===== src/rtl/spi_periph.sv =====
// SPI peripheral (mode 0) with TX holding register and RX word buffer.
// Optional overrun flag output rx_ovr when SPI_PERIPH_RX_OVR_EN is defined.
module spi_periph #(
  parameter int DWIDTH = 8
) (
  input  logic              clk,
  input  logic              rst,
  input  logic              ss_n,
  input  logic              sclk,
  input  logic              mosi,
  output logic              miso,
  input  logic [DWIDTH-1:0] tx_data,
  input  logic              tx_wr,
  output logic              tx_ready,
  output logic [DWIDTH-1:0] rx_data,
  output logic              rx_valid,
  input  logic              rx_rd,
`ifdef SPI_PERIPH_RX_OVR_EN
  output logic              rx_ovr,
`endif
  output logic              busy
);

  localparam int CW = (DWIDTH > 2) ? $clog2(DWIDTH) : 1;
  localparam logic [CW-1:0] LAST = CW'(DWIDTH - 1);

  typedef enum logic {
    IDLE,
    ACTIVE
  } state_t;

  state_t            r_state;
  logic              r_ss_s1, r_ss_s2;
  logic              r_sclk_s1, r_sclk_s2, r_sclk_d;
  logic              r_mosi_s1, r_mosi_s2;
  logic [DWIDTH-1:0] r_tx_hold;
  logic              r_tx_ready;
  logic [DWIDTH-1:0] r_tx_sh;
  logic [DWIDTH-2:0] r_rx_sh;
  logic [CW-1:0]     r_cnt;
  logic              r_reload;
  logic [DWIDTH-1:0] r_rx_data;
  logic              r_rx_valid;
  logic              r_rx_ovr;

  logic              w_rise;
  logic              w_fall;
  logic              w_done;
  logic [DWIDTH-1:0] w_rx_next;
  logic [DWIDTH-1:0] w_load_val;

  assign w_rise     = r_sclk_s2 & ~r_sclk_d;
  assign w_fall     = ~r_sclk_s2 & r_sclk_d;
  assign w_rx_next  = {r_rx_sh, r_mosi_s2};
  assign w_load_val = r_tx_ready ? '0 : r_tx_hold;
  assign w_done     = (r_state == ACTIVE) & r_ss_s2 == 1'b0
                    & w_rise & (r_cnt == LAST);

  always_ff @(posedge clk) begin
    if (rst) begin
      r_ss_s1   <= 1'b1;
      r_ss_s2   <= 1'b1;
      r_sclk_s1 <= 1'b0;
      r_sclk_s2 <= 1'b0;
      r_sclk_d  <= 1'b0;
      r_mosi_s1 <= 1'b0;
      r_mosi_s2 <= 1'b0;
    end else begin
      r_ss_s1   <= ss_n;
      r_ss_s2   <= r_ss_s1;
      r_sclk_s1 <= sclk;
      r_sclk_s2 <= r_sclk_s1;
      r_sclk_d  <= r_sclk_s2;
      r_mosi_s1 <= mosi;
      r_mosi_s2 <= r_mosi_s1;
    end
  end

  always_ff @(posedge clk) begin
    if (rst) begin
      r_state    <= IDLE;
      r_tx_hold  <= '0;
      r_tx_ready <= 1'b1;
      r_tx_sh    <= '0;
      r_rx_sh    <= '0;
      r_cnt      <= '0;
      r_reload   <= 1'b0;
      r_rx_data  <= '0;
      r_rx_valid <= 1'b0;
      r_rx_ovr   <= 1'b0;
    end else begin
      // tx_ready is sampled before any load this cycle
      if (tx_wr && r_tx_ready) begin
        r_tx_hold  <= tx_data;
        r_tx_ready <= 1'b0;
      end

      if (w_done) begin
        r_rx_data  <= w_rx_next;
        r_rx_valid <= 1'b1;
        if (r_rx_valid && !rx_rd)
          r_rx_ovr <= 1'b1;
        else if (rx_rd)
          r_rx_ovr <= 1'b0;
      end else if (rx_rd) begin
        r_rx_valid <= 1'b0;
        r_rx_ovr   <= 1'b0;
      end

      unique case (r_state)
        IDLE: begin
          if (!r_ss_s2) begin
            r_state  <= ACTIVE;
            r_tx_sh  <= w_load_val;
            r_rx_sh  <= '0;
            r_cnt    <= '0;
            r_reload <= 1'b0;
            if (!r_tx_ready)
              r_tx_ready <= 1'b1;
          end
        end
        ACTIVE: begin
          if (r_ss_s2) begin
            r_state  <= IDLE;
            r_tx_sh  <= '0;
            r_rx_sh  <= '0;
            r_cnt    <= '0;
            r_reload <= 1'b0;
          end else if (w_rise) begin
            r_rx_sh <= w_rx_next[DWIDTH-2:0];
            if (r_cnt == LAST) begin
              r_cnt    <= '0;
              r_reload <= 1'b1;
            end else begin
              r_cnt <= r_cnt + 1'b1;
            end
          end else if (w_fall) begin
            if (r_reload) begin
              r_reload <= 1'b0;
              r_tx_sh  <= w_load_val;
              if (!r_tx_ready)
                r_tx_ready <= 1'b1;
            end else begin
              r_tx_sh <= {r_tx_sh[DWIDTH-2:0], 1'b0};
            end
          end
        end
        default: r_state <= IDLE;
      endcase
    end
  end

  assign miso     = (r_state == ACTIVE) & r_tx_sh[DWIDTH-1];
  assign busy     = (r_state == ACTIVE);
  assign tx_ready = r_tx_ready;
  assign rx_data  = r_rx_data;
  assign rx_valid = r_rx_valid;

`ifdef SPI_PERIPH_RX_OVR_EN
  assign rx_ovr = r_rx_ovr;
`else
  logic w_unused_ovr;
  assign w_unused_ovr = r_rx_ovr;
`endif

endmodule


===== config.mk =====
export PLATFORM = asap7
export DESIGN_NAME = spi_periph
export DESIGN_NICKNAME = d
export VERILOG_FILES = /design/src/rtl/spi_periph.sv
export SDC_FILE = /design/constraint.sdc
export NUM_CORES = 1
export LEC_CHECK = 0
export BUFFER_PORTS_ARGS = -buffer_cell BUFx2_ASAP7_75t_R
export CAP_MARGIN = 20
export CORE_MARGIN = 1
export CORE_UTILIZATION = 25
export CORNER = BC
export CTS_CLUSTER_SIZE = 24
export DETAILED_ROUTE_END_ITERATION = 7
export PLACE_DENSITY = 0.42
export SLEW_MARGIN = 15
export SYNTH_ARGS = -nofsm -noshare
export SYNTH_HDL_FRONTEND = slang
export SYNTH_SLANG_ARGS = --single-unit

===== constraint.sdc =====
# times in ps, capacitances in fF
create_clock -name clk -period 493 [get_ports clk]
set_input_delay 73.95 -clock clk [delete_from_list [all_inputs] [get_ports clk]]
set_output_delay 73.95 -clock clk [all_outputs]
set_load 3 [all_outputs]

==> flow_summary.toml, run 1 <==
[floorplanning]
start_util_pct = 25.5
core_area_um2 = 111
die_y_um = 12.7
die_x_um = 12.7
die_area_um2 = 160
num_rows = 39
num_io_pins = 27

[logic_synthesis]
synth_area_leaders = "DFFHQNx1, OA211x2, OA21x2"
synthesis.area_um2 = 28.4
synth.distinct_cells = 25
yosysWarnings = 1
avgSynthCellArea_um2 = 0.131
yosysTopAreaCell = "DFFHQNx1"
synth_flop_cell = "DFFHQNx1"
ys_ff_latch = 45
postSynthCellCount = 217
syn-num-nets = 232
ys_async_sr_fraction_pct = 0
synth_top_cell_area_share_pct = 46.2
ys_seq_area_share_pct = 46.2

[routing]
avgRoutedWirePerCell_um = 1.63
ant_nets = 0
wl_um = 512
drt_first_pass_iters = 2
drc = 0
num_vias = 1811
viasPerCell = 5.75
drt-initial-drc-count = 38

[placed_design]
dpl.hpwl_um = 345
io_buffer_count = 26
place_congestion = 0.509

[global_routing]
top_usage_layer = "M2"
grt_util_m3_pct = 7.22
grt_pass1_vias = 1796
grtUsagem4_pct = 1.42
grt_overflow = 0
grt_pass1_wl_um = 834
grtUsageTotal_pct = 4.00
grt_max_degree = 40
use_m2_pct = 9.45

[power_and_ir_drop]
cellPowerDensity_nw_per_um2 = 7440
p_leak_nw = 19.0
power_mw = 0.237
vdd_drop_max_mv = 1.57

[job]
maxCapViolCount = 0

[clock_network]
clock_path_buffers = 2
clock-root-buffer = "BUFx2"
numClockSinks = 45
clk_pin_slew_ps = 30
cts_buffers = 5
cts_tree = "done"
holdBufCountCts = 0
cts_setup_buffers = 0
cts-resized-gates = 0
htreeDepth = 2
insertion_delay_ps = 41

[finish]
fin_nets = 251
drive_above_1_share_pct = 36.7
utilization_pct = 28.6
synthToLayoutAreaGrowth_pct = 12.1
antenna_cells = 0

[sta]
period_share_pct = 46.2
rsz0062_at_grt = "false"
max_slew_margin_pct = 45.7
clock.fmax_ghz = 4.39
setup_viol = 0
tns_ps = 0
drv_slew = 0
hold_viol = 0
fin_crit_ps = 228
max_slew.worst_pin.slew_ps = 174
clock_skew_ps = 3.86
holdWs_ps = 32.3

[hold_path]
min_path_type = "register to register"

[critical_path]
path_class = "register to primary output"
critical_path_arrival_ps = 154
start_kind = "register"
end_kind = "primary output"
required_ps = 419
critPathMaxFanout = 10

[outcome]
outcome = "finished, final reports clean"
worst paths after layout:
kind	to	depth (start not counted)	slack, ps	from
max reg2reg	r_cnt[0]	4	304	r_ss_s2
max	tx_ready	2	265	tx_ready
min	r_ss_s2	1	32	r_ss_s1
min reg2reg	r_ss_s2	1	32	r_ss_s1
cells in the final DEF, fill, tap and decap left out, types with 2 or more instances in the layout:
master    count
AO32x1        8
AND4x1        3
OR3x1         3
AO21x1       17
OA211x2      26
OR4x1         2
NAND2x1      14
NOR2x1       14
AND2x2        5
DFFHQNx1     45
INVx1        38
BUFx2        32
OA21x2       17
AND3x1        2
cell type report:
type / count / area, um^2
fill: 528 / 79.6
inverter: 40 / 1.87
tap: 78 / 2.27
clock inverter: 1 / 0.0729
sequential: 45 / 13.1
timing repair buffer: 26 / 1.90
clock buffer: 7 / 0.554
multi-input combinational: 118 / 12.1
sequential cells by signal, indices dropped and copies added, names as in the netlist:
register   flops
r_reload       1
r_cnt          3
r_sclk_s2      1
rx_valid       1
tx_ready       1
r_ss_s2        1
r_mosi_s1      1
r_mosi_s2      1
rx_data        8
r_sclk_s1      1
r_rx_sh        7
r_sclk_d       1
r_tx_hold      8
r_tx_sh        8
busy           1
r_ss_s1        1
power by group:
| part | switching, mW | total (mW) | internal, mW |
|---|---|---|---|
| clock network | 0.0454 | 0.0678 | 0.0224 |
| registers | 0.00332 | 0.146 | 0.142 |
| logic | 0.0116 | 0.0235 | 0.0120 |
| total | 0.0603 | 0.237 | 0.177 |
synth_stat cells (2+ instances only):
cell type / number
DFFHQNx1: 45
NOR2x1: 14
BUFx3: 3
OR4x1: 2
AND4x1: 3
AO21x1: 17
OA211x2: 26
INVx1: 38
BUFx6f: 4
AND3x1: 2
OR3x1: 3
OA21x2: 17
BUFx2: 7
AND2x2: 5
NAND2x1: 14
AO32x1: 8
cell families (layout without fill, tap and decap cells):
logic type / after synthesis / in the layout / synth area share, %
AOI/OAI and AO/OA: 70 / 70 / 26.7
and+or+nand+nor: 48 / 48 / 15.7
DFF: 45 / 45 / 46.2
buffers and inverters: 54 / 74 / 11.3
critical path: stages (launching register included):
cell      delay, ps
DFFHQNx1         63
INVx2            26
BUFx2            22
metal layers:
| layer | vias to the layer above | wire, um |
|---|---|---|
| M1 | 770 | - |
| M2 | 951 | 233 |
| M3 | 68 | 231 |
| M4 | 22 | 28 |
| M5 | 0 | 20 |
| M6 | 0 | 0 |
| M7 | - | 0 |
stage by stage:
step / cell area, um^2 / instances / setup slack [ps]
after global routing: 31.8 / 315 / 257
after global placement: 31.2 / 307 / 244
final: 31.8 / 315 / 265
after detailed placement: 31.2 / 307 / 244
after floorplan: 28.4 / 217 / 310
after CTS: 31.8 / 315 / 264
(Power assumes the default switching activity.)
==> run 2, diff against run 1 <==
--- a/config.mk
+++ b/config.mk
@@ -12,7 +12,7 @@
 export CORNER = BC
 export CTS_CLUSTER_SIZE = 24
 export DETAILED_ROUTE_END_ITERATION = 7
-export PLACE_DENSITY = 0.42
+export PLACE_DENSITY = 0.43
 export SLEW_MARGIN = 15
 export SYNTH_ARGS = -nofsm -noshare
 export SYNTH_HDL_FRONTEND = slang
==> constraint.sdc (replaced) <==
# times in ps, capacitances in fF
create_clock -name clk -period 190 [get_ports clk]
set_input_delay 28.5 -clock clk [delete_from_list [all_inputs] [get_ports clk]]
set_output_delay 28.5 -clock clk [all_outputs]
set_load 3 [all_outputs]
==> run 2 against run 1 <==
  * Register-to-register slack got worse by 280 ps
  * Cell count increased by 2.9%
  * Global-route usage increased by 0.082 points
  * Cell area increased by 3.4%
  * Die area unchanged
  * Power increased to 2.9 times the previous value
  * Sequential share of layout area decreased by 1.4 points
  * Clock-buffer cell count unchanged
  * Worst setup slack got worse by 240 ps
  * Core utilization increased by 0.98 points
  * Sequential power increased to 2.6 times the previous value
  * Via count increased by 2.9%
  * Critical endpoint is now rx_data[4]
  * Largest power group unchanged
  * Highest routed layer unchanged
==> flow_summary.toml, run 2 (synthesis gave the netlist of run 1 again) <==
[sta]
setup_viol = 0
drv_slew = 0
fin_crit_ps = 168
hold_viol = 0
clock_skew_ps = 4.27
rsz0062_at_grt = "false"
holdWs_ps = 2.98
max_slew_margin_pct = 78.1
max_slew.worst_pin.slew_ps = 70.2
tns_ps = 0
fin_ws_ps = 22.2
period_share_pct = 88.3
clock.fmax_ghz = 5.96

[global_routing]
grt_pass1_vias = 1774
grt_max_degree = 40
grt_overflow = 0
grtUsageTotal_pct = 4.08
grt_pass1_wl_um = 833

[clock_network]
clock-root-buffer = "BUFx2"
cts-resized-gates = 0
insertion_delay_ps = 42
htreeDepth = 2
holdBufCountCts = 4
clk_pin_slew_ps = 33
cts_buffers = 5
clock_path_buffers = 2
cts_tree = "done"
numClockSinks = 45
cts_setup_buffers = 0

[job]
maxCapViolCount = 0

[floorplanning]
num_rows = 39
core_area_um2 = 111
die_area_um2 = 160
die_y_um = 12.7
die_x_um = 12.7
num_io_pins = 27
start_util_pct = 25.5

[power_and_ir_drop]
p_leak_nw = 20.0
cellPowerDensity_nw_per_um2 = 20900
vdd_drop_max_mv = 4.61
power_mw = 0.688

[placed_design]
dp_slack_ps = 19.5
dpl.hpwl_um = 343
place_congestion = 0.503
io_buffer_count = 26
dp_cells = 312
place_area_um2 = 31.7

[outcome]
outcome = "finished, final reports clean"

[critical_path]
end_kind = "register"
path_class = "register to register"
timing.rr.end = "rx_data[4]"
critical_path_arrival_ps = 204
critPathMaxFanout = 6
rrSetupSlack_ps = 22
required_ps = 226
start_kind = "register"
worst_r2r_path_depth = 4
rr_startpoint = "r_cnt[0]"

[routing]
wl_um = 520
ant_nets = 0
drt-initial-drc-count = 84
avgRoutedWirePerCell_um = 1.60
drt_first_pass_iters = 2
num_vias = 1863
drc = 0
viasPerCell = 5.75

[finish]
antenna_cells = 0
fillers = 560
utilization_pct = 29.6
final_cell_mix = "DFFHQNx1, INVx1, BUFx2, OA211x2"
fin_nets = 260
fin_cells = 324
fin_area_um2 = 32.9
synthToLayoutAreaGrowth_pct = 16.0
final_common_cell = "DFFHQNx1"
drive_above_1_share_pct = 39.0

[hold_path]
min_path_cells = 2
min_to = "r_tx_hold[3]"
min_path_type = "input pin to register"
hp-start = "tx_data[3]"
## run 2: changes by cell type in the layout (fill, tap and decap cells not counted)
cell    delta
BUFx2      +3
BUFx24     +1
BUFx3      +5
## run 2: layout make-up
cell class	instances	area [um^2]	share of cell area, %
sequential	45	13.1	39.8
tap	78	2.27	6.91
inverter	40	1.87	5.67
clock buffer	7	0.919	2.79
clock inverter	1	0.0729	0.221
multi-input combinational	118	12.1	36.6
timing repair buffer	35	2.62	7.97
## run 2: power by group
part | switching [mW] | total (mW) | internal [mW]
clock | 0.124 | 0.246 | 0.122
combinational | 0.0343 | 0.0681 | 0.0338
sequential | 0.00525 | 0.375 | 0.369
## run 2: metal layers
layer | vias up | global-route usage (%) | share of wire [%] | routed length (um)
M5 | 0 | 1.83 | 4.0 | 21
M2 | 986 | 10.0 | 48 | 248
M1 | 788 | - | - | -
M6 | 0 | 0 | 0 | 0
M4 | 23 | 1.47 | 4.8 | 25
M3 | 66 | 6.92 | 43 | 224
M7 | - | 0 | 0 | 0
## run 2: worst max-delay path by stage
stage	from	to	slack (ps)	depth (start not counted)
floorplan	r_cnt[0]	rx_data[4]	28	6
global placement	r_cnt[0]	rx_data[4]	21	4
detailed placement	r_cnt[0]	rx_data[4]	20	4
CTS	r_cnt[0]	rx_data[6]	21	4
global route	r_cnt[0]	rx_data[4]	15	4
finish	r_cnt[0]	rx_data[4]	22	4
## run 2: worst max-delay path, cell delays in order (launching register included)
cell,delay (ps)
DFFHQNx1,54
OR3x1,25
OR5x1,50
NAND2x1,12
OA211x2,20
==> run 3, diff against run 2 <==
--- a/config.mk
+++ b/config.mk
@@ -8,11 +8,12 @@
 export BUFFER_PORTS_ARGS = -buffer_cell BUFx2_ASAP7_75t_R
 export CAP_MARGIN = 20
 export CORE_MARGIN = 1
-export CORE_UTILIZATION = 25
+export CORE_UTILIZATION = 56
 export CORNER = BC
+export CTS_CLUSTER_DIAMETER = 50
 export CTS_CLUSTER_SIZE = 24
 export DETAILED_ROUTE_END_ITERATION = 7
-export PLACE_DENSITY = 0.43
+export PLACE_DENSITY = 0.78
 export SLEW_MARGIN = 15
 export SYNTH_ARGS = -nofsm -noshare
 export SYNTH_HDL_FRONTEND = slang
==> constraint.sdc (replaced) <==
# times in ps, capacitances in fF
create_clock -name clk -period 180 [get_ports clk]
set_input_delay 27 -clock clk [delete_from_list [all_inputs] [get_ports clk]]
set_output_delay 27 -clock clk [all_outputs]
set_load 3 [all_outputs]
==> run 3 against run 2 <==
  * Global-route usage increased by 2.7 points
  * Non-clock buffer count increased by 1
  * First-iteration DRC count decreased by 36%
  * Flip-flop and latch count unchanged
  * Hold slack improved by 0.68 ps
  * Combinational power increased by 5.3%
  * Wire length decreased by 17%
  * Cell count decreased by 7.7%
  * Critical path type unchanged
  * Largest power group unchanged
==> flow_summary.toml, run 3 (synthesis gave the netlist of run 1 again) <==
[sta]
setup_viol = 0
drv_slew = 0
clock_skew_ps = 3.34
holdWs_ps = 3.66
hold_viol = 0
fin_crit_ps = 165
clock.fmax_ghz = 6.05
max_slew_margin_pct = 78.7
tns_ps = 0
period_share_pct = 91.8
max_slew.worst_pin.slew_ps = 68.3
rsz0062_at_grt = "false"

[routing]
drc = 0
ant_nets = 0
drt_first_pass_iters = 4
top_layer_used = "M5"
m4_wirelength_um = 34
drt-initial-drc-count = 54
viasPerCell = 6.32
avgRoutedWirePerCell_um = 1.44
num_vias = 1890
wl_um = 432
route.layer.m2.wl_um = 183
m3_length_um = 198

[floorplanning]
die_x_um = 9.12
num_io_pins = 27
die_y_um = 9.12
die_area_um2 = 83.2
core_area_um2 = 49.7
num_rows = 26
start_util_pct = 57.2

[critical_path]
cp_slowest_stage_delay_ps = 52
critical_path_arrival_ps = 198
rr_startpoint = "r_cnt[1]"
crit_chain = "OR3x1 > OR5x1 > NAND2x1 > OA211x2"
start_kind = "register"
critPathMaxFanout = 6
end_kind = "register"
path_class = "register to register"
required_ps = 213
worst_r2r_path_depth = 4
timing.rr.end = "rx_data[4]"
cp_slowest_cell = "DFFHQNx1"
rrSetupSlack_ps = 15

[placed_design]
dpl.hpwl_um = 303
io_buffer_count = 26
place_congestion = 0.508

[clock_network]
insertion_delay_ps = 40
clock-root-buffer = "BUFx2"
numClockSinks = 45
cts_buffers = 5
clk_pin_slew_ps = 30
cts_tree = "done"
htreeDepth = 2
clock_path_buffers = 2

[finish]
antenna_cells = 0
final_cell_mix = "DFFHQNx1, INVx1, BUFx2, OA211x2"
utilization_pct = 64.8
drive_above_1_share_pct = 39.3
fin_nets = 261
final_common_cell = "DFFHQNx1"
synthToLayoutAreaGrowth_pct = 13.3

[hold_path]
min_path_cells = 3
min_to = "rx_valid"
hp-start = "rx_rd"
min_path_type = "input pin to register"

[power_and_ir_drop]
cellPowerDensity_nw_per_um2 = 22000
vdd_drop_max_mv = 4.09
p_leak_nw = 20.0

[global_routing]
grtUsageTotal_pct = 6.83
grt_max_degree = 21
grt_pass1_wl_um = 764
grt_overflow = 0
grt_pass1_vias = 1781

[job]
maxCapViolCount = 0

[outcome]
outcome = "finished, final reports clean"
[run 3: worst max-delay path by stage]
stage / startpoint / end / slack (ps)
2_1_floorplan: r_cnt[0] / rx_data[4] / 18
5_1_grt: r_cnt[1] / rx_data[5] / 9
3_5_place_dp: r_cnt[1] / rx_data[6] / 15
4_1_cts: r_cnt[1] / rx_data[6] / 15
3_3_place_gp: r_cnt[1] / rx_data[5] / 16
6_report: r_cnt[1] / rx_data[4] / 15
[run 3: report_power, final]
part	switching, mW	internal [mW]
registers	0.00563	0.390
clock network	0.121	0.120
logic	0.0356	0.0361
total	0.162	0.546
[run 3: layout make-up]
type / instances / area [um^2]
clock buffers: 8 / 0.904
fillers: 275 / 17.5
inverters: 40 / 1.87
multi-input cells: 118 / 12.1
flip-flops and latches: 45 / 13.1
well taps: 52 / 1.52
repair buffers: 36 / 2.71
[run 3: what timing repair did]
item,in CTS,in global routing
hold endpoints to repair,6,0
hold buffers,4,0
gates resized for setup,0,0
setup buffers,0,0
[run 3: routing by layer]
| layer | vias to the layer above | GRT usage (%) |
|---|---|---|
| M7 | - | 0 |
| M6 | 0 | 0 |
| M5 | 0 | 2.40 |
| M4 | 17 | 2.73 |
| M3 | 92 | 12.0 |
| M2 | 991 | 16.4 |
| M1 | 790 | - |
[run 3: metrics by stage]
step | setup slack [ps] | area, um^2 | power [mW] | std cells
6_report | 14.7 | 32.2 | 0.708 | 299
5_1_grt | 9.41 | 32.2 | 0.724 | 299
4_1_cts | 15.3 | 32.2 | 0.709 | 299
3_5_place_dp | 14.8 | 31.0 | 0.480 | 287
3_3_place_gp | 16.2 | 31.0 | 0.479 | 287
2_1_floorplan | 18.2 | 28.4 | 0.468 | 217
[run 3: worst max-delay path: cells and delay by family, from the launching register on]
family             cells  cell delay, ps
and+or+nand+nor        3              85
DFF                    1              52
AOI/OAI and AO/OA      1              20
